The PDK used here is ASAP7 with modified .lib files: the timing, capacitance and power values were changed, while the .lef, .gds and wire RC files are unchanged. All results below are for the modified .lib, and differ from what the original PDK gives.

File: src/rtl/pipe_stage_reg_if.sv
// Handshaked bundle channel for pipe_stage_reg: upstream side, downstream side,
// flush and status. The stage uses the slave view; its environment uses master.
interface pipe_stage_reg_if #(
  parameter int PC_W    = 32,
  parameter int DATA_W  = 32,
  parameter int INSTR_W = 32,
  parameter int CTRL_W  = 22,
  parameter int CNT_W   = 16
);
  logic               flush;
  logic               in_valid;
  logic               in_ready;
  logic [PC_W-1:0]    in_pc;
  logic [DATA_W-1:0]  in_alu;
  logic [DATA_W-1:0]  in_op2;
  logic [INSTR_W-1:0] in_instr;
  logic [CTRL_W-1:0]  in_ctrl;
  logic               out_valid;
  logic               out_ready;
  logic [PC_W-1:0]    out_pc;
  logic [DATA_W-1:0]  out_alu;
  logic [DATA_W-1:0]  out_op2;
  logic [INSTR_W-1:0] out_instr;
  logic [CTRL_W-1:0]  out_ctrl;
  logic [1:0]         occupancy;
  logic [CNT_W-1:0]   stall_cnt;

  modport master (
    output flush, in_valid, in_pc, in_alu, in_op2, in_instr, in_ctrl, out_ready,
    input  in_ready, out_valid, out_pc, out_alu, out_op2, out_instr, out_ctrl,
           occupancy, stall_cnt
  );

  modport slave (
    input  flush, in_valid, in_pc, in_alu, in_op2, in_instr, in_ctrl, out_ready,
    output in_ready, out_valid, out_pc, out_alu, out_op2, out_instr, out_ctrl,
           occupancy, stall_cnt
  );
endinterface

File: src/rtl/pipe_stage_reg.sv
// Generic handshaked pipeline stage register: optional 2-entry skid buffer,
// flush with bubble masking, and a saturating stall-cycle counter.
module pipe_stage_reg #(
  parameter int                 PC_W      = 32,
  parameter int                 DATA_W    = 32,
  parameter int                 INSTR_W   = 32,
  parameter int                 CTRL_W    = 22,
  parameter logic [INSTR_W-1:0] NOP_INSTR = {INSTR_W{1'b0}},
  parameter bit                 SKID_EN   = 1'b1,
  parameter int                 CNT_W     = 16
) (
  input logic             clk,
  input logic             rst,
  pipe_stage_reg_if.slave bus
);
  localparam int BW       = PC_W + 2 * DATA_W + INSTR_W + CTRL_W;
  localparam int INSTR_LO = CTRL_W;
  localparam int OP2_LO   = INSTR_LO + INSTR_W;
  localparam int ALU_LO   = OP2_LO + DATA_W;
  localparam int PC_LO    = ALU_LO + DATA_W;
  localparam logic [CNT_W-1:0] CNT_MAX = {CNT_W{1'b1}};
  localparam logic [CNT_W-1:0] CNT_ONE = CNT_W'(1);

  typedef enum logic [1:0] {
    EMPTY = 2'd0,
    BUSY  = 2'd1,
    FULL  = 2'd2
  } occ_e;

  logic [BW-1:0]    in_bundle_s;
  logic [BW-1:0]    main_r;
  logic [BW-1:0]    main_nxt_s;
  occ_e             occ_r;
  occ_e             occ_nxt_s;
  logic [CNT_W-1:0] cnt_r;
  logic             out_valid_s;
  logic             in_ready_s;
  logic             accept_s;
  logic             pop_s;

  assign in_bundle_s = {bus.in_pc, bus.in_alu, bus.in_op2, bus.in_instr, bus.in_ctrl};
  assign out_valid_s = (occ_r != EMPTY);
  assign accept_s    = bus.in_valid & in_ready_s;
  assign pop_s       = out_valid_s & bus.out_ready;

  if (SKID_EN) begin : g_skid
    logic [BW-1:0] skid_r;
    logic [BW-1:0] skid_nxt_s;
    logic          ready_r;

    // Next occupancy and data movement for the two-entry buffer
    always_comb begin
      main_nxt_s = main_r;
      skid_nxt_s = skid_r;
      occ_nxt_s  = occ_r;
      case (occ_r)
        EMPTY: begin
          if (accept_s) begin
            main_nxt_s = in_bundle_s;
            occ_nxt_s  = BUSY;
          end else begin
            occ_nxt_s  = EMPTY;
          end
        end
        BUSY: begin
          if (accept_s && pop_s) begin
            main_nxt_s = in_bundle_s;
          end else if (accept_s) begin
            skid_nxt_s = in_bundle_s;
            occ_nxt_s  = FULL;
          end else if (pop_s) begin
            occ_nxt_s  = EMPTY;
          end else begin
            occ_nxt_s  = BUSY;
          end
        end
        FULL: begin
          // in_ready is low here, so only a pop can happen
          if (pop_s) begin
            main_nxt_s = skid_r;
            occ_nxt_s  = BUSY;
          end else begin
            occ_nxt_s  = FULL;
          end
        end
        default: occ_nxt_s = EMPTY;
      endcase
    end

    // Skid storage and registered ready (no path from out_ready)
    always_ff @(posedge clk) begin
      if (!rst) begin
        skid_r  <= {BW{1'b0}};
        ready_r <= 1'b1;
      end else if (bus.flush) begin
        ready_r <= 1'b1;
      end else begin
        skid_r  <= skid_nxt_s;
        ready_r <= (occ_nxt_s != FULL);
      end
    end

    assign in_ready_s = ready_r;
  end else begin : g_single
    // Single entry: load on accept, drain on pop
    always_comb begin
      main_nxt_s = main_r;
      occ_nxt_s  = occ_r;
      if (accept_s) begin
        main_nxt_s = in_bundle_s;
        occ_nxt_s  = BUSY;
      end else if (pop_s) begin
        occ_nxt_s  = EMPTY;
      end else begin
        occ_nxt_s  = occ_r;
      end
    end

    assign in_ready_s = !out_valid_s | bus.out_ready;
  end

  // Occupancy state and main data; flush empties but keeps the data
  always_ff @(posedge clk) begin
    if (!rst) begin
      occ_r  <= EMPTY;
      main_r <= {BW{1'b0}};
    end else if (bus.flush) begin
      occ_r  <= EMPTY;
    end else begin
      occ_r  <= occ_nxt_s;
      main_r <= main_nxt_s;
    end
  end

  // Saturating stall counter, cleared only by reset
  always_ff @(posedge clk) begin
    if (!rst) begin
      cnt_r <= {CNT_W{1'b0}};
    end else if (out_valid_s && !bus.out_ready && (cnt_r != CNT_MAX)) begin
      cnt_r <= cnt_r + CNT_ONE;
    end else begin
      cnt_r <= cnt_r;
    end
  end

  assign bus.in_ready  = in_ready_s;
  assign bus.out_valid = out_valid_s;
  assign bus.out_pc    = main_r[PC_LO +: PC_W];
  assign bus.out_alu   = main_r[ALU_LO +: DATA_W];
  assign bus.out_op2   = main_r[OP2_LO +: DATA_W];
  assign bus.out_instr = out_valid_s ? main_r[INSTR_LO +: INSTR_W] : NOP_INSTR;
  assign bus.out_ctrl  = out_valid_s ? main_r[0 +: CTRL_W] : {CTRL_W{1'b0}};
  assign bus.occupancy = occ_r;
  assign bus.stall_cnt = cnt_r;
endmodule

File: src/flat_wrapper.sv
// flat-port wrapper written by rule: the top's interface ports become plain ports
module pipe_stage_reg_flat 
#(
  parameter int                 PC_W      = 32,
  parameter int                 DATA_W    = 32,
  parameter int                 INSTR_W   = 32,
  parameter int                 CTRL_W    = 22,
  parameter logic [INSTR_W-1:0] NOP_INSTR = {INSTR_W{1'b0}},
  parameter bit                 SKID_EN   = 1'b1,
  parameter int                 CNT_W     = 16
)
  (clk, rst, bus_flush, bus_in_valid, bus_in_pc, bus_in_alu, bus_in_op2, bus_in_instr, bus_in_ctrl, bus_out_ready, bus_in_ready, bus_out_valid, bus_out_pc, bus_out_alu, bus_out_op2, bus_out_instr, bus_out_ctrl, bus_occupancy, bus_stall_cnt);
  pipe_stage_reg_if #(.PC_W(PC_W), .DATA_W(DATA_W), .INSTR_W(INSTR_W), .CTRL_W(CTRL_W), .CNT_W(CNT_W)) bus_i ();
  input logic clk;
  input logic rst;
  input wire logic [$bits(bus_i.flush)-1:0] bus_flush;
  input wire logic [$bits(bus_i.in_valid)-1:0] bus_in_valid;
  input wire logic [$bits(bus_i.in_pc)-1:0] bus_in_pc;
  input wire logic [$bits(bus_i.in_alu)-1:0] bus_in_alu;
  input wire logic [$bits(bus_i.in_op2)-1:0] bus_in_op2;
  input wire logic [$bits(bus_i.in_instr)-1:0] bus_in_instr;
  input wire logic [$bits(bus_i.in_ctrl)-1:0] bus_in_ctrl;
  input wire logic [$bits(bus_i.out_ready)-1:0] bus_out_ready;
  output wire logic [$bits(bus_i.in_ready)-1:0] bus_in_ready;
  output wire logic [$bits(bus_i.out_valid)-1:0] bus_out_valid;
  output wire logic [$bits(bus_i.out_pc)-1:0] bus_out_pc;
  output wire logic [$bits(bus_i.out_alu)-1:0] bus_out_alu;
  output wire logic [$bits(bus_i.out_op2)-1:0] bus_out_op2;
  output wire logic [$bits(bus_i.out_instr)-1:0] bus_out_instr;
  output wire logic [$bits(bus_i.out_ctrl)-1:0] bus_out_ctrl;
  output wire logic [$bits(bus_i.occupancy)-1:0] bus_occupancy;
  output wire logic [$bits(bus_i.stall_cnt)-1:0] bus_stall_cnt;
  assign bus_i.flush = bus_flush;
  assign bus_i.in_valid = bus_in_valid;
  assign bus_i.in_pc = bus_in_pc;
  assign bus_i.in_alu = bus_in_alu;
  assign bus_i.in_op2 = bus_in_op2;
  assign bus_i.in_instr = bus_in_instr;
  assign bus_i.in_ctrl = bus_in_ctrl;
  assign bus_i.out_ready = bus_out_ready;
  assign bus_in_ready = bus_i.in_ready;
  assign bus_out_valid = bus_i.out_valid;
  assign bus_out_pc = bus_i.out_pc;
  assign bus_out_alu = bus_i.out_alu;
  assign bus_out_op2 = bus_i.out_op2;
  assign bus_out_instr = bus_i.out_instr;
  assign bus_out_ctrl = bus_i.out_ctrl;
  assign bus_occupancy = bus_i.occupancy;
  assign bus_stall_cnt = bus_i.stall_cnt;
  pipe_stage_reg #(.PC_W(PC_W), .DATA_W(DATA_W), .INSTR_W(INSTR_W), .CTRL_W(CTRL_W), .NOP_INSTR(NOP_INSTR), .SKID_EN(SKID_EN), .CNT_W(CNT_W)) u_core (.clk(clk), .rst(rst), .bus(bus_i));
endmodule
File: config.mk
export PLATFORM = asap7
export DESIGN_NAME = pipe_stage_reg_flat
export DESIGN_NICKNAME = d
export VERILOG_FILES = /design/src/rtl/pipe_stage_reg_if.sv /design/src/rtl/pipe_stage_reg.sv /design/src/flat_wrapper.sv
export SDC_FILE = /design/constraint.sdc
export NUM_CORES = 1
export LEC_CHECK = 0
export ABC_AREA = 1
export BUFFER_PORTS_ARGS = -buffer_cell BUFx2_ASAP7_75t_R
export CAP_MARGIN = 20
export CELL_PAD_IN_SITES_DETAIL_PLACEMENT = 1
export CELL_PAD_IN_SITES_GLOBAL_PLACEMENT = 1
export CORE_ASPECT_RATIO = 0.6
export CORE_UTILIZATION = 33
export CORNER = TC
export DETAILED_ROUTE_END_ITERATION = 7
export HOLD_SLACK_MARGIN = 6.0
export PLACE_DENSITY = 0.66
export SLEW_MARGIN = 10
export SYNTH_ARGS = -nofsm -noshare
export SYNTH_HDL_FRONTEND = slang
export SYNTH_SLANG_ARGS = --single-unit
export TC_NLDM_LIB_FILES = /design/modified/asap7sc7p5t_AO_RVT_TT_nldm_211120.lib /design/modified/asap7sc7p5t_INVBUF_RVT_TT_nldm_220122.lib /design/modified/asap7sc7p5t_OA_RVT_TT_nldm_211120.lib /design/modified/asap7sc7p5t_SIMPLE_RVT_TT_nldm_211120.lib /design/modified/asap7sc7p5t_SEQ_RVT_TT_nldm_220123.lib
File: constraint.sdc
# times in ps, capacitances in fF
create_clock -name clk -period 340 [get_ports clk]
set_clock_uncertainty 10 [all_clocks]
set_input_delay 68 -clock clk [delete_from_list [all_inputs] [get_ports clk]]
set_output_delay 68 -clock clk [all_outputs]
set_load 2 [all_outputs]
File: asap7_excerpts/config.mk
# Excerpt of asap7/config.mk
# The design's config.mk overrides what is set with ?=.
export DONT_USE_CELLS          = *x1p*_ASAP7* *xp*_ASAP7*
export DONT_USE_CELLS          += SDF* ICG*
export PLACE_DENSITY ?= 0.60
export MIN_ROUTING_LAYER       ?= M2
export MIN_CLK_ROUTING_LAYER   ?= M4
export MAX_ROUTING_LAYER       ?= M7
File: asap7_excerpts/tech.lef
# Excerpt of asap7/lef/asap7_tech_1x_201209.lef
LAYER M1
  TYPE ROUTING ;
  DIRECTION VERTICAL ;
  PITCH 0.036 ;
  WIDTH 0.018 ;
END M1
LAYER M2
  TYPE ROUTING ;
  DIRECTION HORIZONTAL ;
  WIDTH 0.018 ;
  PITCH 0.045 0.036 ;
END M2
LAYER M3
  TYPE ROUTING ;
  DIRECTION VERTICAL ;
  PITCH 0.036 ;
  WIDTH 0.018 ;
END M3
LAYER M4
  TYPE ROUTING ;
  DIRECTION HORIZONTAL ;
  PITCH 0.048 ;
  WIDTH 0.024 ;
END M4
LAYER M5
  TYPE ROUTING ;
  DIRECTION VERTICAL ;
  PITCH 0.048 ;
  WIDTH 0.024 ;
END M5
LAYER M6
  TYPE ROUTING ;
  DIRECTION HORIZONTAL ;
  PITCH 0.064 ;
  WIDTH 0.032 ;
END M6
LAYER M7
  TYPE ROUTING ;
  DIRECTION VERTICAL ;
  PITCH 0.064 ;
  WIDTH 0.032 ;
  TYPE ROUTING ;
  DIRECTION VERTICAL ;
END M7
# Excerpt of asap7/lef/asap7sc7p5t_28_R_1x_220121a.lef
SITE asap7sc7p5t
  CLASS CORE ;
  SIZE 0.054 BY 0.270 ;
END asap7sc7p5t
File: asap7_excerpts/setRC.tcl
# Excerpt of asap7/setRC.tcl
# Resistance in kohm and capacitance in fF, per um of wire. Final timing uses extracted values instead.
set_layer_rc -layer M2 -resistance 4.62311E-02 -capacitance 1.84542E-01
set_layer_rc -layer M3 -resistance 3.63251E-02 -capacitance 1.53955E-01
set_layer_rc -layer M4 -resistance 2.03083E-02 -capacitance 1.89434E-01
set_layer_rc -layer M5 -resistance 1.93005E-02 -capacitance 1.71593E-01
set_layer_rc -layer M6 -resistance 1.18619E-02 -capacitance 1.76146E-01
set_layer_rc -layer M7 -resistance 1.25311E-02 -capacitance 1.47030E-01
set_wire_rc -signal -resistance 3.23151E-02 -capacitance 1.73323E-01
set_wire_rc -clock -resistance 5.13971E-02 -capacitance 1.44549E-01
File: asap7_excerpts/modified/cells.lib
/* Modified .lib (not the original ASAP7 values) */
/* An excerpt, not the whole library; the values are the modified ones that the flow read. It holds,
   for a selection of cell families, the type with the most instances after synthesis of run 1. Some
   cells of the worst setup path after layout of run 1 are included. Some of that path's arcs have
   their delay table, with only the index points near the path's slews and loads. Of an arc's
   conditions, only those that set its delay on the path are kept. Further tables are examples, with
   their first few index points only. Units and nominal conditions, the same in each file, are given
   once. Other cells, attributes and tables are omitted. */
/* /design/modified/asap7sc7p5t_AO_RVT_TT_nldm_211120.lib (modified) */
library (asap7sc7p5t_AO_RVT_TT_nldm_211120) {
  delay_model : table_lookup;
  capacitive_load_unit (1,ff);
  leakage_power_unit : "1pW";
  time_unit : "1ps";
  voltage_unit : "1V";
  nom_voltage : 0.7;
  lu_table_template (delay_template_7x7_x1) {
    variable_1 : input_net_transition;
    variable_2 : total_output_net_capacitance;
  }
  cell (AOI21x1_ASAP7_75t_R) {
    area : 0.11664;
    leakage_power () {
      value : 107.915;
    }
    pin (Y) {
      direction : output;
      function : "(!A1 * !B) + (!A2 * !B)";
      max_capacitance : 23.04;
      timing () {
        related_pin : "A1";
        timing_sense : negative_unate;
        timing_type : combinational;
        cell_rise (delay_template_7x7_x1) {
          index_1 ("5, 10, 20");
          index_2 ("0.36, 0.72");
          values ( \
            "12.1715, 14.4477", \
            "14.0294, 16.284", \
            "16.8014, 19.5156" \
          );
        }
      }
    }
    pin (A1) {
      direction : input;
      capacitance : 1.44628;
      rise_capacitance : 1.42848;
      fall_capacitance : 1.44628;
    }
    pin (A2) {
      direction : input;
      capacitance : 1.25228;
      rise_capacitance : 1.25228;
      fall_capacitance : 1.2512;
    }
    pin (B) {
      direction : input;
      capacitance : 1.47468;
      rise_capacitance : 1.47468;
      fall_capacitance : 1.47212;
    }
  }
}
/* /design/modified/asap7sc7p5t_INVBUF_RVT_TT_nldm_220122.lib (modified) */
library (asap7sc7p5t_INVBUF_RVT_TT_nldm_211120) {
  lu_table_template (delay_template_7x7_x1) {
    variable_1 : input_net_transition;
    variable_2 : total_output_net_capacitance;
  }
  cell (BUFx12f_ASAP7_75t_R) {
    area : 0.26244;
    pin (Y) {
      direction : output;
      function : "A";
      max_capacitance : 368.64;
      timing () {
        related_pin : "A";
        timing_sense : positive_unate;
        timing_type : combinational;
        cell_fall (delay_template_7x7_x1) {
          index_1 ("5, 10, 20, 40");
          index_2 ("5.76, 11.52, 23.04");
          values ( \
            "14.6278, 16.7522, 20.2961", \
            "16.3093, 18.4395, 22.0008", \
            "19.4602, 21.5826, 25.1193", \
            "24.8299, 27.0224, 30.6568" \
          );
        }
      }
    }
    pin (A) {
      direction : input;
      capacitance : 2.34288;
      rise_capacitance : 2.34288;
      fall_capacitance : 2.34141;
    }
  }
  cell (BUFx2_ASAP7_75t_R) {
    area : 0.0729;
    leakage_power () {
      value : 126.876;
    }
    pin (Y) {
      direction : output;
      function : "A";
      max_capacitance : 92.16;
    }
    pin (A) {
      direction : input;
      capacitance : 0.534279;
      rise_capacitance : 0.534279;
      fall_capacitance : 0.53423;
    }
  }
  cell (INVx1_ASAP7_75t_R) {
    area : 0.04374;
    leakage_power () {
      value : 35.2996;
    }
    pin (Y) {
      direction : output;
      function : "!A";
      max_capacitance : 46.08;
    }
    pin (A) {
      direction : input;
      capacitance : 0.750113;
      rise_capacitance : 0.750113;
      fall_capacitance : 0.749773;
    }
  }
  cell (INVx5_ASAP7_75t_R) {
    area : 0.10206;
    pin (Y) {
      direction : output;
      function : "!A";
      max_capacitance : 184.32;
      timing () {
        related_pin : "A";
        timing_sense : negative_unate;
        timing_type : combinational;
        cell_rise (delay_template_7x7_x1) {
          index_1 ("5, 10, 20, 40");
          index_2 ("2.88, 5.76");
          values ( \
            "9.17625, 12.7658", \
            "11.8729, 15.5535", \
            "15.698, 20.5846", \
            "20.9327, 27.8059" \
          );
        }
      }
    }
    pin (A) {
      direction : input;
      capacitance : 3.51806;
      rise_capacitance : 3.51741;
      fall_capacitance : 3.51806;
    }
  }
}
/* /design/modified/asap7sc7p5t_OA_RVT_TT_nldm_211120.lib (modified) */
library (asap7sc7p5t_OA_RVT_TT_nldm_211120) {
  lu_table_template (delay_template_7x7_x1) {
    variable_1 : input_net_transition;
    variable_2 : total_output_net_capacitance;
  }
  power_lut_template (power_template_7x7_x1) {
    variable_1 : input_transition_time;
    variable_2 : total_output_net_capacitance;
  }
  cell (OA211x2_ASAP7_75t_R) {
    area : 0.11664;
    pin (Y) {
      direction : output;
      function : "(A1 * B * C) + (A2 * B * C)";
      max_capacitance : 92.16;
      timing () {
        related_pin : "B";
        timing_sense : positive_unate;
        timing_type : combinational;
        when : "(A1 * !A2 * C)";
        cell_rise (delay_template_7x7_x1) {
          index_1 ("5, 10, 20, 40");
          index_2 ("1.44, 2.88");
          values ( \
            "29.3012, 33.8206", \
            "30.694, 35.2087", \
            "33.301, 37.8136", \
            "38.45, 42.8794" \
          );
        }
      }
    }
    pin (A1) {
      direction : input;
      capacitance : 0.468568;
      rise_capacitance : 0.463798;
      fall_capacitance : 0.468568;
    }
    pin (A2) {
      direction : input;
      capacitance : 0.496232;
      rise_capacitance : 0.495985;
      fall_capacitance : 0.496232;
    }
    pin (B) {
      direction : input;
      capacitance : 0.37806;
      rise_capacitance : 0.37806;
      fall_capacitance : 0.372047;
    }
    pin (C) {
      direction : input;
      capacitance : 0.388276;
      rise_capacitance : 0.388276;
      fall_capacitance : 0.380022;
    }
  }
  cell (OAI21x1_ASAP7_75t_R) {
    area : 0.11664;
    leakage_power () {
      value : 81.2493;
    }
    pin (Y) {
      direction : output;
      function : "(!A1 * !A2) + (!B)";
      max_capacitance : 46.08;
      internal_power () {
        related_pin : "B";
        when : "(!A1 * A2)";
        rise_power (power_template_7x7_x1) {
          index_1 ("5, 10");
          index_2 ("0.72, 1.44, 2.88");
          values ( \
            "0.408019, 0.412402, 0.419443", \
            "0.396134, 0.404071, 0.406956" \
          );
        }
      }
    }
    pin (A1) {
      direction : input;
      capacitance : 1.0679;
      rise_capacitance : 1.0679;
      fall_capacitance : 1.05317;
    }
    pin (A2) {
      direction : input;
      capacitance : 0.914397;
      rise_capacitance : 0.914397;
      fall_capacitance : 0.914325;
    }
    pin (B) {
      direction : input;
      capacitance : 1.20066;
      rise_capacitance : 1.19861;
      fall_capacitance : 1.20066;
    }
  }
}
/* /design/modified/asap7sc7p5t_SIMPLE_RVT_TT_nldm_211120.lib (modified) */
library (asap7sc7p5t_SIMPLE_RVT_TT_nldm_211120) {
  lu_table_template (delay_template_7x7_x1) {
    variable_1 : input_net_transition;
    variable_2 : total_output_net_capacitance;
  }
  power_lut_template (power_template_7x7_x1) {
    variable_1 : input_transition_time;
    variable_2 : total_output_net_capacitance;
  }
  cell (AND4x1_ASAP7_75t_R) {
    area : 0.10206;
    leakage_power () {
      value : 56.198;
    }
    pin (Y) {
      direction : output;
      function : "(A * B * C * D)";
      max_capacitance : 46.08;
      timing () {
        related_pin : "A";
        timing_sense : positive_unate;
        timing_type : combinational;
        cell_rise (delay_template_7x7_x1) {
          index_1 ("5, 10, 20");
          index_2 ("0.72, 1.44, 2.88");
          values ( \
            "33.0202, 38.1923, 46.9444", \
            "34.4355, 39.6517, 48.3394", \
            "37.7119, 42.8784, 51.6007" \
          );
        }
      }
    }
    pin (A) {
      direction : input;
      capacitance : 0.778952;
      rise_capacitance : 0.777437;
      fall_capacitance : 0.778952;
    }
    pin (B) {
      direction : input;
      capacitance : 0.723803;
      rise_capacitance : 0.723803;
      fall_capacitance : 0.708931;
    }
    pin (C) {
      direction : input;
      capacitance : 0.719588;
      rise_capacitance : 0.719588;
      fall_capacitance : 0.702278;
    }
    pin (D) {
      direction : input;
      capacitance : 0.74379;
      rise_capacitance : 0.74379;
      fall_capacitance : 0.726791;
    }
  }
  cell (NAND2x1_ASAP7_75t_R) {
    area : 0.08748;
    leakage_power () {
      value : 57.4784;
    }
    pin (Y) {
      direction : output;
      function : "(!A) + (!B)";
      max_capacitance : 46.08;
      internal_power () {
        related_pin : "B";
        rise_power (power_template_7x7_x1) {
          index_1 ("5, 10, 20");
          index_2 ("0.72, 1.44");
          values ( \
            "0.207468, 0.215721", \
            "0.199306, 0.205772", \
            "0.191231, 0.196151" \
          );
        }
      }
    }
    pin (A) {
      direction : input;
      capacitance : 1.11891;
      rise_capacitance : 1.11891;
      fall_capacitance : 1.07799;
    }
    pin (B) {
      direction : input;
      capacitance : 1.11907;
      rise_capacitance : 1.11739;
      fall_capacitance : 1.11907;
    }
  }
  cell (NAND2x2_ASAP7_75t_R) {
    area : 0.1458;
    pin (Y) {
      direction : output;
      function : "(!A) + (!B)";
      max_capacitance : 92.16;
      timing () {
        related_pin : "B";
        timing_sense : negative_unate;
        timing_type : combinational;
        cell_fall (delay_template_7x7_x1) {
          index_1 ("5, 10, 20");
          index_2 ("1.44, 2.88");
          values ( \
            "6.48998, 8.55369", \
            "8.03175, 10.1551", \
            "10.0557, 12.8764" \
          );
        }
      }
    }
    pin (A) {
      direction : input;
      capacitance : 2.17192;
      rise_capacitance : 2.17192;
      fall_capacitance : 2.08772;
    }
    pin (B) {
      direction : input;
      capacitance : 2.30466;
      rise_capacitance : 2.3031;
      fall_capacitance : 2.30466;
    }
  }
  cell (NOR2x1_ASAP7_75t_R) {
    area : 0.08748;
    leakage_power () {
      value : 77.139;
    }
    pin (Y) {
      direction : output;
      function : "(!A * !B)";
      max_capacitance : 46.08;
      timing () {
        related_pin : "A";
        timing_sense : negative_unate;
        timing_type : combinational;
        cell_rise (delay_template_7x7_x1) {
          index_1 ("5, 10, 20");
          index_2 ("0.72, 1.44, 2.88");
          values ( \
            "11.3003, 14.7164, 21.4461", \
            "13.1311, 16.5741, 23.3388", \
            "16.0377, 19.869, 26.6699" \
          );
        }
      }
    }
    pin (A) {
      direction : input;
      capacitance : 1.01137;
      rise_capacitance : 0.97338;
      fall_capacitance : 1.01137;
    }
    pin (B) {
      direction : input;
      capacitance : 1.02735;
      rise_capacitance : 1.02735;
      fall_capacitance : 1.02486;
    }
  }
  cell (OR3x1_ASAP7_75t_R) {
    area : 0.08748;
    leakage_power () {
      value : 77.0535;
    }
    pin (Y) {
      direction : output;
      function : "(A) + (B) + (C)";
      max_capacitance : 46.08;
    }
    pin (A) {
      direction : input;
      capacitance : 0.763047;
      rise_capacitance : 0.763047;
      fall_capacitance : 0.760341;
    }
    pin (B) {
      direction : input;
      capacitance : 0.71345;
      rise_capacitance : 0.698848;
      fall_capacitance : 0.71345;
    }
    pin (C) {
      direction : input;
      capacitance : 0.713819;
      rise_capacitance : 0.697855;
      fall_capacitance : 0.713819;
    }
  }
  cell (OR3x2_ASAP7_75t_R) {
    area : 0.10206;
    pin (Y) {
      direction : output;
      function : "(A) + (B) + (C)";
      max_capacitance : 92.16;
      timing () {
        related_pin : "C";
        timing_sense : positive_unate;
        timing_type : combinational;
        cell_fall (delay_template_7x7_x1) {
          index_1 ("10, 20, 40");
          index_2 ("1.44, 2.88, 5.76");
          values ( \
            "38.3469, 42.7418, 49.7334", \
            "40.4832, 44.8896, 51.9166", \
            "44.6062, 49.0033, 56.0136" \
          );
        }
      }
    }
    pin (A) {
      direction : input;
      capacitance : 0.762983;
      rise_capacitance : 0.762983;
      fall_capacitance : 0.762025;
    }
    pin (B) {
      direction : input;
      capacitance : 0.710934;
      rise_capacitance : 0.696266;
      fall_capacitance : 0.710934;
    }
    pin (C) {
      direction : input;
      capacitance : 0.748806;
      rise_capacitance : 0.733875;
      fall_capacitance : 0.748806;
    }
  }
  cell (XOR2x2_ASAP7_75t_R) {
    area : 0.16038;
    leakage_power () {
      value : 167.506;
    }
    pin (Y) {
      direction : output;
      function : "(A * !B) + (!A * B)";
      max_capacitance : 92.16;
      timing () {
        related_pin : "A";
        timing_sense : positive_unate;
        timing_type : combinational;
        when : "!B";
        cell_rise (delay_template_7x7_x1) {
          index_1 ("5, 10");
          index_2 ("1.44, 2.88");
          values ( \
            "23.0693, 26.9818", \
            "24.2774, 28.1872" \
          );
        }
      }
    }
    pin (A) {
      direction : input;
      capacitance : 0.966879;
      rise_capacitance : 0.881104;
      fall_capacitance : 0.966879;
    }
    pin (B) {
      direction : input;
      capacitance : 1.02063;
      rise_capacitance : 1.02063;
      fall_capacitance : 1.01255;
    }
  }
}
/* /design/modified/asap7sc7p5t_SEQ_RVT_TT_nldm_220123.lib (modified) */
library (asap7sc7p5t_SEQ_RVT_TT_nldm_220123) {
  lu_table_template (delay_template_7x7) {
    variable_1 : input_net_transition;
    variable_2 : total_output_net_capacitance;
  }
  power_lut_template (passive_power_template_7x1) {
    variable_1 : input_transition_time;
  }
  cell (DFFHQNx1_ASAP7_75t_R) {
    area : 0.2916;
    leakage_power () {
      value : 186.087;
    }
    pin (QN) {
      direction : output;
      function : "IQN";
      max_capacitance : 46.08;
    }
    pin (CLK) {
      direction : input;
      capacitance : 0.583925;
      rise_capacitance : 0.583594;
      fall_capacitance : 0.583925;
      internal_power () {
        when : "(!D * !QN)";
        fall_power (passive_power_template_7x1) {
          index_1 ("5, 10");
          values ( \
            "0.4935, 0.490548" \
          );
        }
      }
    }
    pin (D) {
      direction : input;
      capacitance : 0.687351;
      rise_capacitance : 0.687351;
      fall_capacitance : 0.683518;
    }
    ff (IQN,IQNN) {
      clocked_on : "CLK";
      next_state : "!D";
    }
  }
  cell (DFFHQNx3_ASAP7_75t_R) {
    area : 0.32076;
    pin (QN) {
      direction : output;
      function : "IQN";
      max_capacitance : 92.16;
      timing () {
        related_pin : "CLK";
        timing_sense : non_unate;
        timing_type : rising_edge;
        cell_fall (delay_template_7x7) {
          index_1 ("10, 20");
          index_2 ("2.88, 5.76");
          values ( \
            "83.1662, 92.2292", \
            "86.9939, 96.056" \
          );
        }
      }
    }
    pin (CLK) {
      direction : input;
      capacitance : 0.584572;
      rise_capacitance : 0.584572;
      fall_capacitance : 0.58424;
    }
    pin (D) {
      direction : input;
      capacitance : 0.687176;
      rise_capacitance : 0.687176;
      fall_capacitance : 0.683848;
    }
    ff (IQN,IQNN) {
      clocked_on : "CLK";
      next_state : "!D";
    }
  }
}
Results with the modified .lib:
# [Use of the excerpt's cells after synthesis of run 1]
[synth_cells_by_type] cell="BUFx2" n=350 area_um2=25.515
[synth_cells_by_type] cell="NAND2x1" n=332 area_um2=29.043
[synth_cells_by_type] cell="DFFHQNx1" n=319 area_um2=93.020
[synth_cells_by_type] cell="OAI21x1" n=318 area_um2=37.092
[synth_cells_by_type] cell="AOI21x1" n=207 area_um2=24.144
[synth_cells_by_type] cell="OA211x2" n=151 area_um2=17.613
[synth_cells_by_type] cell="INVx1" n=130 area_um2=5.686
[synth_cells_by_type] cell="NOR2x1" n=32 area_um2=2.799
[synth_cells_by_type] cell="NAND2x2" n=6 area_um2=0.875
[synth_cells_by_type] cell="XOR2x2" n=4 area_um2=0.642
[synth_cells_by_type] cell="OR3x1" n=3 area_um2=0.262
[synth_cells_by_type] cell="AND4x1" n=1 area_um2=0.102
[synth_cells_by_type] cell="types not in the excerpt (13)" n=67 area_um2=7.071
[synth_cells_by_type] cell="total" n=1920 area_um2=243.865

# [Worst setup path after layout of run 1, arc by arc]
# Loads are pin plus wire capacitance. Wire resistance can move a delay away from a plain table lookup.
[layout_path_start] path_type="register -> register" launch_clock_arrival_ps=80.0
[layout_arcs] cell="DFFHQNx3" arc="CLK to QN" edges="rise to fall" input_wire_delay_ps=0.0 input_transition_ps=16.5 load_cap_fF=3.30 cell_delay_ps=86.9
[layout_arcs] cell="BUFx6f" arc="A to Y" edges="fall to fall" input_wire_delay_ps=0.2 input_transition_ps=37.8 load_cap_fF=10.47 cell_delay_ps=27.9
[layout_arcs] cell="BUFx12f" arc="A to Y" edges="fall to fall" input_wire_delay_ps=1.0 input_transition_ps=17.7 load_cap_fF=8.78 cell_delay_ps=19.3
[layout_arcs] cell="INVx5" arc="A to Y" edges="fall to rise" input_wire_delay_ps=1.5 input_transition_ps=11.3 load_cap_fF=3.29 cell_delay_ps=12.8
[layout_arcs] cell="NAND2x2" arc="B to Y" edges="rise to fall" input_wire_delay_ps=0.3 input_transition_ps=14.0 load_cap_fF=1.60 cell_delay_ps=9.1
[layout_arcs] cell="OR3x2" arc="C to Y" edges="fall to fall" input_wire_delay_ps=0.1 input_transition_ps=10.3 load_cap_fF=5.38 cell_delay_ps=48.6
[layout_arcs] cell="BUFx12f" arc="A to Y" edges="fall to fall" input_wire_delay_ps=0.4 input_transition_ps=30.8 load_cap_fF=15.54 cell_delay_ps=23.9
[layout_arcs] cell="BUFx3" arc="A to Y" edges="fall to fall" input_wire_delay_ps=7.2 input_transition_ps=26.7 load_cap_fF=0.93 cell_delay_ps=20.9
[layout_arcs] cell="BUFx4" arc="A to Y" edges="fall to fall" input_wire_delay_ps=0.1 input_transition_ps=6.6 load_cap_fF=7.07 cell_delay_ps=28.2
[layout_arcs] cell="NAND2x1" arc="B to Y" edges="fall to rise" input_wire_delay_ps=1.3 input_transition_ps=19.2 load_cap_fF=0.57 cell_delay_ps=12.0
[layout_arcs] cell="OA211x2" arc="B to Y" edges="rise to rise" input_wire_delay_ps=0.0 input_transition_ps=18.5 load_cap_fF=0.88 cell_delay_ps=31.1
[layout_capture] t_arrival_ps=413.3 t_required_ps=397.8 setup_slack_ps=-15.5

Results with the modified .lib:
==> results of run 1 <==
[layout by cell type (no fill, tap or decap), types with 4 or more instances in the layout]
| cell type | n |
|---|---|
| BUFx2 | 413 |
| OAI21x1 | 318 |
| NAND2x1 | 317 |
| DFFHQNx1 | 317 |
| AOI21x1 | 207 |
| OA211x2 | 151 |
| BUFx3 | 135 |
| INVx1 | 130 |
| BUFx12f | 38 |
| BUFx6f | 35 |
| NOR2x1 | 32 |
| BUFx16f | 24 |
| NAND2x2 | 21 |
| BUFx8 | 8 |
| BUFx4 | 6 |
| BUFx10 | 6 |
| INVx2 | 5 |
| XOR2x2 | 4 |
| OA21x2 | 4 |
| BUFx4f | 4 |
[through the flow]
stage               instance area (um^2)  power, mW  utilization [%]
floorplan                          243.9      1.373                -
global placement                   253.2      1.444            34.75
detailed placement                 253.2      1.449            34.75
CTS                                276.2      2.346            37.91
global route                       289.4      2.427            39.71
finish                             289.4      2.360            39.71
[layer usage]
layer | up-vias | routed length [um]
M1 | 6614 | -
M3 | 778 | 2778
M5 | 0 | 267
M6 | 0 | 0
M4 | 287 | 429
M7 | - | 0
M2 | 9589 | 2555
[synthesized netlist by cell type]
master / count
AND2x2: 1
AND3x1: 1
AND4x1: 1
AOI21x1: 207
BUFx2: 350
BUFx3: 29
BUFx4f: 1
BUFx5: 10
BUFx6f: 7
DFFHQNx1: 319
INVx1: 130
INVx2: 4
INVx4: 1
NAND2x1: 332
NAND2x2: 6
NAND3x1: 3
NOR2x1: 32
NOR2x2: 3
NOR3x1: 2
OA211x2: 151
OA21x2: 4
OAI21x1: 318
OR2x2: 1
OR3x1: 3
XOR2x2: 4
[state kept, by name, summed over array words and instances (netlist names)]
name	count
u_core.bus.occupancy	2
u_core.bus.stall_cnt	16
u_core.g_skid.skid_r	150
u_core.main_r	150
u_core.bus.in_ready	1
[critical path: stages (launching register included)]
cell and delay [ps]:
DFFHQNx3 87, BUFx6f 28, BUFx12f 19, INVx5 13, NAND2x2 9, OR3x2 49
BUFx12f 24, BUFx3 21, BUFx4 28, NAND2x1 12, OA211x2 31
[power groups by stage]
| stage | registers [mW] | logic (mW) | clock network [mW] |
|---|---|---|---|
| global placement | 1.09 | 0.353 | 0 |
| global route | 1.06 | 0.453 | 0.913 |
| finish | 1.06 | 0.432 | 0.870 |
| detailed placement | 1.09 | 0.357 | 0 |
| CTS | 1.06 | 0.404 | 0.881 |
| floorplan | 1.09 | 0.287 | 0 |
[final cells by class]
cell class                      count  area [um^2]
Clock buffer                       26        6.634
Clock inverter                      5       0.3645
Fill cell                        4277        439.3
Inverter                          135        6.080
Multi-Input combinational cell   1069        115.4
Sequential cell                   319        93.08
Tap cell                          193        5.628
Timing Repair Buffer              644        62.20
[path summary, 6_finish.rpt]
path	endpoint	cells after the start
worst max register to register	u_core.g_skid.skid_r[142]	10
worst max-delay path	u_core.g_skid.skid_r[142]	10
worst min-delay path	u_core.g_skid.skid_r[48]	2
worst min register to register	u_core.main_r[55]	1
[kinds of logic (layout without fill, tap and decap cells)]
group | Yosys count | after routing | synth area share (%)
buffers and inverters | 532 | 810 | 14.91
XOR/XNOR | 4 | 4 | 0.2631
AND/OR/NAND/NOR | 385 | 385 | 14.18
AO/OA/AOI/OAI | 680 | 680 | 32.50
flip-flops | 319 | 319 | 38.14
[repair_timing]
item | 4_1_cts | 5_1_grt
hold buffers | 108 | 25
setup buffers | 18 | 58
gates cloned | 12 | 16
gates resized for setup | 133 | 94
endpoints found under the setup margin | 107 | 353
pin swaps | 22 | 22
endpoints found under the hold margin | 108 | 25
==> key figures, run 1 <==
STA
  • Worst Hold Slack: roughly 10 ps
  • Final period util: 104.5%
  • Final setup margin: -15.46 ps
  • Final setup viols: 231
  • Max-slew violation count: 0
  • Worst Tran Pin Value: roughly 170 ps
  • Final hold violations: 0
  • Max frequency: between 2000 and 3000 MHz
  • Slew Limit Headroom: 47.84%
  • Min Tclk post-route: ~360 ps
  • RSZ-0062 raised after global routing: yes
  • Final setup TNS: -1199 ps

Global route
  • First-pass GRT wire length: between 8000 and 9000 um
  • M4 usage: 2.229%
  • Total gr overflow: 0
  • Vias in the first global route: around 16000
  • Largest net degree at the start of global routing: between 60 and 70
  • Tot GR Track Use: 7.842%
  • M3 Use GR: roughly 15%
  • Global-route layer with the greatest usage: M2
  • Global-route M2 utilization: 19.16%

Outcome
  • Status: finished, violations left
  • Failing checks: setup timing

Routing
  • Final wirelength: roughly 6000 um
  • Initial drt markers: approximately 310
  • Vias per inst: approximately 7.2
  • Post-route ant nets: 0
  • DR DRC count: 0
  • Vias: roughly 17000
  • DR pass1 iterations: 4
  • Drt wl/cell: roughly 2.5 um

Power and ir drop
  • Maximum VDD drop: around 3600 uV
  • Sequential share of power: 44.9%
  • Combinational share of power: approximately 18%
  • Net switching power: roughly 730 uW
  • P per Cell Area: 8157 nW/um^2
  • Pint: 1.628 mW
  • Clock power frac: 36.8%
  • Lkg Pwr: approximately 230 nW
  • Sw frac: between 30% and 40%

Clock network
  • Clk buf depth: 3
  • Clock transition at the registers of the reported paths: around 17 ps
  • Worst skew pair latency: between 80 and 90 ps
  • Clk sinks: between 300 and 400
  • CTS tree: done
  • Root Buffer: BUFx8
  • CTS H-tree lvls: 1
  • Inserted Clock Buffers: 19

Yosys
  • Synth top area share: roughly two fifths
  • Synth area leaders: DFFHQNx1, OAI21x1, NAND2x1
  • Synthesized Nets: approximately 2100
  • Seq cells post-synth: around 320
  • Synth warn: 1
  • Synthesized area: about 240 um^2
  • Mapped Avg Cell Area: about 0.13 um^2
  • Register area share after synthesis: about two fifths
  • Cell taking the most area after synthesis: DFFHQNx1
  • Gate Count Post-Synth: between 1500 and 2000
  • Post-synth cell types: 25

Place
  • Port-buffer cells: 324
  • Dpl hpwl: about 4000 um
  • Placed insts: about 2100
  • Pre-CTS WS: -5.075 ps
  • RePlAce Congestion: roughly 0.54

Worst setup path
  • Critical path required time: 398 ps
  • Flop2flop setup slack: -15 ps
  • Reg2reg start: u_core.bus.occupancy[0]
  • Type of the worst setup path: reg2reg
  • Worst Path Arrival: about 410 ps
  • Crit-path max FO: 8
  • Setup crit end kind: flip-flop
  • CP Launch Type: flip-flop
  • Crit path from: u_core.bus.occupancy[0]

Finish
  • Area delta synth->final: 18.65%
  • Layout cell share with drive strength beyond 1: between 30% and 40%
  • Nets@finish: 2343
  • N_diodes: 0
  • Final Non-Filler Cells: 2391

Min path
  • Hold crit path type: in2reg
  • HP Start: bus_in_instr[26]

Die
  • Core area: roughly 730 um^2
  • Die ar.: between 800 and 900 um^2
  • Die height: 23.06 um
  • Ports: roughly 330
  • Starting density of the core: around a third
  • Row cnt: between 70 and 80
  • Die Wd: 37.09 um

Job
  • Max Cap Viol: 0
Note: power is estimated with default switching activity, not from simulation.
==> run 2, diff against run 1 <==
--- a/config.mk
+++ b/config.mk
@@ -5,7 +5,6 @@
 export SDC_FILE = /design/constraint.sdc
 export NUM_CORES = 1
 export LEC_CHECK = 0
-export ABC_AREA = 1
 export BUFFER_PORTS_ARGS = -buffer_cell BUFx2_ASAP7_75t_R
 export CAP_MARGIN = 20
 export CELL_PAD_IN_SITES_DETAIL_PLACEMENT = 1
@@ -15,7 +14,7 @@
 export CORNER = TC
 export DETAILED_ROUTE_END_ITERATION = 7
 export HOLD_SLACK_MARGIN = 6.0
-export PLACE_DENSITY = 0.66
+export PLACE_DENSITY = 0.67
 export SLEW_MARGIN = 10
 export SYNTH_ARGS = -nofsm -noshare
 export SYNTH_HDL_FRONTEND = slang
==> constraint.sdc (replaced) <==
# times in ps, capacitances in fF
create_clock -name clk -period 360 [get_ports clk]
set_clock_uncertainty 10 [all_clocks]
set_input_delay 72 -clock clk [delete_from_list [all_inputs] [get_ports clk]]
set_output_delay 72 -clock clk [all_outputs]
set_load 2 [all_outputs]
Results with the modified .lib:
==> key figures, run 2 <==
STA
  • Worst Tran Pin Value: 277.7 ps
  • RSZ-0062 raised after global routing: yes
  • Max-slew violation count: 0
  • Slew Limit Headroom: 13.21%
  • Final setup margin: -7.399 ps
  • Final period util: 102.1%
  • Min Tclk post-route: ~370 ps
  • Final setup viols: 52
  • Worst Hold Slack: between 10 and 15 ps
  • Final hold violations: 0
  • Max frequency: 2722 MHz
  • Final setup TNS: -214.6 ps

Yosys
  • Synthesized area: between 200 and 250 um^2
  • Xor/xnor share of the synthesized area: less than 1%
  • Synthesized Nets: approximately 2200
  • Synth top area share: about two fifths
  • Simple-gate share of the synthesized area: 19.80%
  • Synth area leaders: DFFHQNx1, BUFx2, OA211x2
  • Synth warn: 1
  • Top cells by count, synth: BUFx2, DFFHQNx1, OA211x2
  • Largest family of logic cells by synthesized area: compound AO/OA/AOI/OAI gates
  • Register area share after synthesis: around two fifths
  • Complex-gate fraction of the synthesized area: between 20% and 30%
  • Gate Count Post-Synth: 2005
  • Post-synth cell types: 23
  • Mapped Avg Cell Area: 0.1185 um^2
  • Cell taking the most area after synthesis: DFFHQNx1
  • Post-synth ARST share: 0%
  • Seq cells post-synth: 319
  • Main synth FF type: DFFHQNx1
  • Adder-Cell Fraction of Synth Area: 0%
  • Most frequent cell after synthesis: BUFx2

Job
  • Max Cap Viol: 0

Clock network
  • Clock transition at the registers of the reported paths: around 19 ps
  • CTS tree: done
  • CTS H-tree lvls: 1
  • Worst skew pair latency: a little over 80 ps
  • Clk sinks: 319
  • Inserted Clock Buffers: 19
  • Root Buffer: BUFx8
  • Clk buf depth: 3

Finish
  • Area delta synth->final: 6.401%
  • Most frequent cells in the layout: BUFx2, DFFHQNx1, OA211x2
  • Fillers: slightly above 4000
  • Layout cell share with drive strength beyond 1: between 40% and 50%
  • Most common cell after layout, fill and taps aside: BUFx2
  • N_diodes: 0
  • Nets@finish: 2103

Power and ir drop
  • Maximum VDD drop: 3215 uV
  • Lkg Pwr: 191.4 nW
  • Clock power frac: roughly 40%
  • P per Cell Area: roughly 8600 nW/um^2
  • Sw frac: approximately 28%
  • Pint: between 1.5 and 2 mW
  • Combinational share of power: approximately 14%
  • Net switching power: ~620 uW
  • Sequential share of power: between 40% and 50%

Worst setup path
  • Type of the worst setup path: reg2out
  • Setup crit end kind: primary output
  • Reg2reg start: u_core.bus.occupancy[1]
  • Critical path required time: between 200 and 300 ps
  • Crit-path max FO: 8
  • Flop2flop setup slack: around 6.0 ps
  • Worst Reg2Reg Path Length in Cells: 9
  • CP Launch Type: flip-flop
  • Critical Path End: bus_out_instr[30]
  • Crit path from: u_core.bus.occupancy[1]
  • Worst Path Arrival: approximately 290 ps
  • Worst R2R End: u_core.main_r[49]

Routing
  • Final wirelength: around 5000 um
  • Post-route ant nets: 0
  • Drt wl/cell: between 2 and 2.5 um
  • DR DRC count: 0
  • DR pass1 iterations: 4
  • Vias per inst: between 7 and 8
  • Initial drt markers: roughly 360
  • Vias: around 15000

Global route
  • Vias in the first global route: between 10000 and 15000
  • Largest net degree at the start of global routing: approximately 130
  • Total gr overflow: 0
  • First-pass GRT wire length: 7826 um
  • Tot GR Track Use: just over 7%

Die
  • Ports: 325
  • Die Wd: roughly 37 um
  • Starting density of the core: ~33%
  • Row cnt: 76
  • Core area: 709.2 um^2
  • Die height: 22.78 um
  • Die ar.: approximately 830 um^2

Outcome
  • Status: finished, violations left
  • Failing checks: setup timing

Min path
  • Hold crit path type: in2reg

Place
  • Pre-CTS WS: between 7 and 8 ps
  • Port-buffer cells: about 320
  • Dpl hpwl: 3760 um
  • RePlAce Congestion: approximately 0.54
-- run 2: cell count changes after synthesis, moves of 5 or more --
cell / previous run / this run
AOI21x1: 207 / 2
OR4x1: 0 / 7
OAI21x1: 318 / 11
BUFx2: 350 / 538
BUFx5: 10 / 0
OA211x2: 151 / 310
INVx1: 130 / 120
BUFx6f: 7 / 2
NAND2x1: 332 / 301
AO21x1: 0 / 154
NAND2x2: 6 / 0
NOR2x1: 32 / 206
BUFx3: 29 / 7
OR3x1: 3 / 8
-- run 2: cell families after synthesis --
kind of cell | Yosys count
DFF | 319
xor gates and xnor gates | 3
AOI/OAI and AO/OA | 480
and+or+nand+nor | 535
buffers and inverters | 668
-- run 2: per-layer routing --
layer	share of wire, %	wire, um	global-route usage (%)	vias up
M1	-	-	-	6066
M2	43	2219	17.30	8294
M3	43	2221	13.16	719
M4	7.8	402	2.511	271
M5	5.6	287	2.235	0
M6	0	0	0	0
M7	0	0	0	-
-- run 2: worst min path at each step --
stage,startpoint,to,slack (ps),cells past startpoint
finish,bus_in_ctrl[18],u_core.g_skid.skid_r[18],11,2
CTS,bus_in_op2[11],u_core.g_skid.skid_r[65],6,2
global placement,u_core.bus.stall_cnt[15],u_core.bus.stall_cnt[15],68,1
floorplan,bus_flush,u_core.bus.occupancy[0],61,1
global route,bus_in_op2[11],u_core.g_skid.skid_r[65],6,2
detailed placement,u_core.bus.stall_cnt[15],u_core.bus.stall_cnt[15],69,1
-- run 2: critical path, cell delays in order, from the launching register on --
cell      delay [ps]
DFFHQNx1          64
BUFx3             24
AND2x6            32
BUFx12f           20
BUFx12f           22
NOR2x1            12
BUFx3             19
-- run 2: metrics by stage --
stage               total power, mW  area (um^2)  utilization, %  cells
floorplan                     1.281        237.6               -   2005
global placement              1.314        236.7           33.38   2056
detailed placement            1.315        236.7           33.38   2056
CTS                           2.179        249.7           35.21   2116
global route                  2.232        252.8           35.64   2148
finish                        2.166        252.8           35.64   2148
-- run 2: layout make-up --
class | count | area, um^2 | share of cell area (%)
Clock buffer | 26 | 7.159 | 2.832
Timing Repair Buffer | 469 | 40.79 | 16.14
Tap cell | 191 | 5.570 | 2.203
Sequential cell | 319 | 93.02 | 36.80
Clock inverter | 4 | 0.6415 | 0.2538
Inverter | 121 | 5.322 | 2.105
Multi-Input combinational cell | 1018 | 100.3 | 39.67
-- run 2: what timing repair did --
action,in CTS,in global routing
setup buffers,6,2
pin swaps,0,2
setup endpoints to repair,55,59
hold buffers,21,29
hold endpoints to repair,21,29
resized for setup,88,12
cloned,3,1
-- run 2: power by group through the flow --
stage | Clock (mW) | Sequential, mW | Combinational [mW]
floorplan | 0 | 1.02 | 0.266
global placement | 0 | 1.02 | 0.294
detailed placement | 0 | 1.02 | 0.295
CTS | 0.876 | 0.992 | 0.310
global route | 0.909 | 0.990 | 0.332
finish | 0.861 | 0.990 | 0.315
==> run 3, diff against run 2 <==
--- a/config.mk
+++ b/config.mk
@@ -13,6 +13,7 @@
 export CORE_UTILIZATION = 33
 export CORNER = TC
 export DETAILED_ROUTE_END_ITERATION = 7
+export GPL_TIMING_DRIVEN = 0
 export HOLD_SLACK_MARGIN = 6.0
 export PLACE_DENSITY = 0.67
 export SLEW_MARGIN = 10
Results with the modified .lib:
==> key figures, run 3 (synthesized netlist as in run 2, its figures left out) <==
Outcome
  • Status: finished, violations left
  • Failing checks: setup timing

Worst setup path
  • Type of the worst setup path: reg2reg
  • Critical Path End: u_core.main_r[8]
  • Setup crit end kind: flip-flop
  • Flop2flop setup slack: -17 ps
  • Critical path required time: between 400 and 500 ps
  • Worst Path Arrival: 432 ps
  • Worst R2R End: u_core.main_r[8]
  • Reg2reg start: u_core.bus.occupancy[0]
  • Crit path from: u_core.bus.occupancy[0]
  • Worst Reg2Reg Path Length in Cells: 12
  • CP Launch Type: flip-flop
  • Crit-path max FO: 7

Place
  • Port-buffer cells: 323
  • Dpl hpwl: roughly 4800 um
  • RePlAce Congestion: 0.5347

STA
  • Max frequency: around 2700 MHz
  • Final setup margin: -16.67 ps
  • Final period util: 104.6%
  • Final hold violations: 0
  • Worst Tran Pin Value: roughly 86 ps
  • Slew Limit Headroom: 73.14%
  • Max-slew violation count: 0
  • Min Tclk post-route: between 300 and 400 ps
  • Final setup viols: between 200 and 300
  • RSZ-0062 raised after global routing: yes
  • Final setup TNS: -2065 ps

Die
  • Die Wd: 36.64 um
  • Core area: approximately 710 um^2
  • Ports: between 300 and 400
  • Die ar.: 834.7 um^2
  • Starting density of the core: 33.50%
  • Row cnt: 76
  • Die height: around 23 um

Global route
  • First-pass GRT wire length: roughly 9500 um
  • Vias in the first global route: about 17000
  • Largest net degree at the start of global routing: 24
  • Total gr overflow: 0
  • Tot GR Track Use: about 9%

Power and ir drop
  • Clock power frac: 39.2%
  • Sw frac: between 20 and 30%
  • Pint: 1.650 mW
  • Lkg Pwr: about 250 nW
  • Total power: 2.312 mW
  • P per Cell Area: about 8000 nW/um^2
  • Net switching power: around 660 uW
  • Sequential share of power: a little over two fifths
  • Maximum VDD drop: 3505 uV
  • Combinational share of power: ~18%

Min path
  • Hold crit path type: in2reg

Routing
  • Initial drt markers: 340
  • DR pass1 iterations: 4
  • Vias per inst: between 6 and 7
  • Drt wl/cell: around 2.5 um
  • Final wirelength: ~6600 um
  • DR DRC count: 0
  • Post-route ant nets: 0
  • Vias: about 18000

Finish
  • N_diodes: 0
  • Layout cell share with drive strength beyond 1: a little over half
  • Fillers: 4499
  • Area delta synth->final: 23.29%
  • Nets@finish: approximately 2500
  • Most frequent cells in the layout: BUFx2, DFFHQNx1, OA211x2
  • Most common cell after layout, fill and taps aside: BUFx2

Job
  • Max Cap Viol: 0

Clock network
  • Clk buf depth: 3
  • CTS H-tree lvls: 1
  • Root Buffer: BUFx8
  • Worst skew pair latency: 85 ps
  • Inserted Clock Buffers: 20
  • Clk sinks: 319
  • CTS tree: done
  • Clock transition at the registers of the reported paths: roughly 16 ps
run 3: worst max-delay path, cell delays in order (launching register included):
cell	delay (ps)
DFFHQNx1	62
BUFx6f	23
BUFx3	18
NOR2x1	13
OR4x1	43
AO21x2	48
BUFx6f	24
BUFx12f	17
BUFx6f	20
BUFx12f	16
NAND2x1	9
OA211x2	31
BUFx2	16
run 3: worst min-delay path by stage:
stage | slack, ps | cells after the start | end | start
floorplan | 61 | 1 | u_core.bus.occupancy[0] | bus_flush
global placement | 69 | 1 | u_core.bus.stall_cnt[15] | u_core.bus.stall_cnt[15]
detailed placement | 69 | 1 | u_core.bus.stall_cnt[15] | u_core.bus.stall_cnt[15]
CTS | 13 | 3 | u_core.bus.occupancy[0] | bus_flush
global route | 14 | 3 | u_core.bus.occupancy[0] | bus_flush
finish | 17 | 3 | u_core.bus.occupancy[0] | bus_flush
run 3: power by group through the flow:
stage | Sequential (mW) | Combinational [mW] | Clock (mW)
2_1_floorplan | 1.02 | 0.266 | 0
3_3_place_gp | 1.02 | 0.365 | 0
3_5_place_dp | 1.02 | 0.367 | 0
4_1_cts | 0.992 | 0.384 | 0.922
5_1_grt | 0.994 | 0.434 | 0.954
6_report | 0.993 | 0.413 | 0.906
run 3: area by class of cell:
class | count | area [um^2] | area share, %
Multi-Input combinational cell | 1019 | 102.1 | 34.84
Sequential cell | 319 | 93.02 | 31.76
Buffer | 522 | 44.83 | 15.31
Timing Repair Buffer | 389 | 33.59 | 11.47
Clock buffer | 30 | 7.742 | 2.643
Tap cell | 191 | 5.570 | 1.902
Inverter | 121 | 5.395 | 1.842
Clock inverter | 5 | 0.6853 | 0.2340
run 3: per-layer routing:
layer  up-vias  share of wire (%)  wire length (um)  global-route usage, %
M4         271                6.6               437                  2.511
M7           -                  0                 0                      0
M3         777                 43              2835                  16.85
M1        6959                  -                 -                      -
M5           0                5.3               349                  2.665
M2        9650                 45              2954                  22.23
M6           0                  0                 0                      0
run 3: stage by stage:
stage / setup WS [ps] / utilization [%] / cell area, um^2 / hold WS [ps] / std cells
finish: -16.67 / 41.30 / 292.9 / 17.44 / 2596
global route: -25.48 / 41.30 / 292.9 / 13.63 / 2596
CTS: -15.35 / 39.61 / 280.9 / 12.89 / 2573
detailed placement: -32.24 / 37.60 / 266.7 / 69.05 / 2519
global placement: -31.40 / 37.60 / 266.7 / 69.24 / 2519
floorplan: -2.883 / - / 237.6 / 61.43 / 2005
run 3: timing repair:
| item | CTS | global route |
|---|---|---|
| gates cloned | 5 | 17 |
| endpoints found under the hold margin | 1 | 0 |
| pin swaps | 7 | 29 |
| setup endpoints to repair | 369 | 311 |
| hold buffers | 1 | 0 |
| resized for setup | 166 | 180 |
| setup buffers | 13 | 31 |
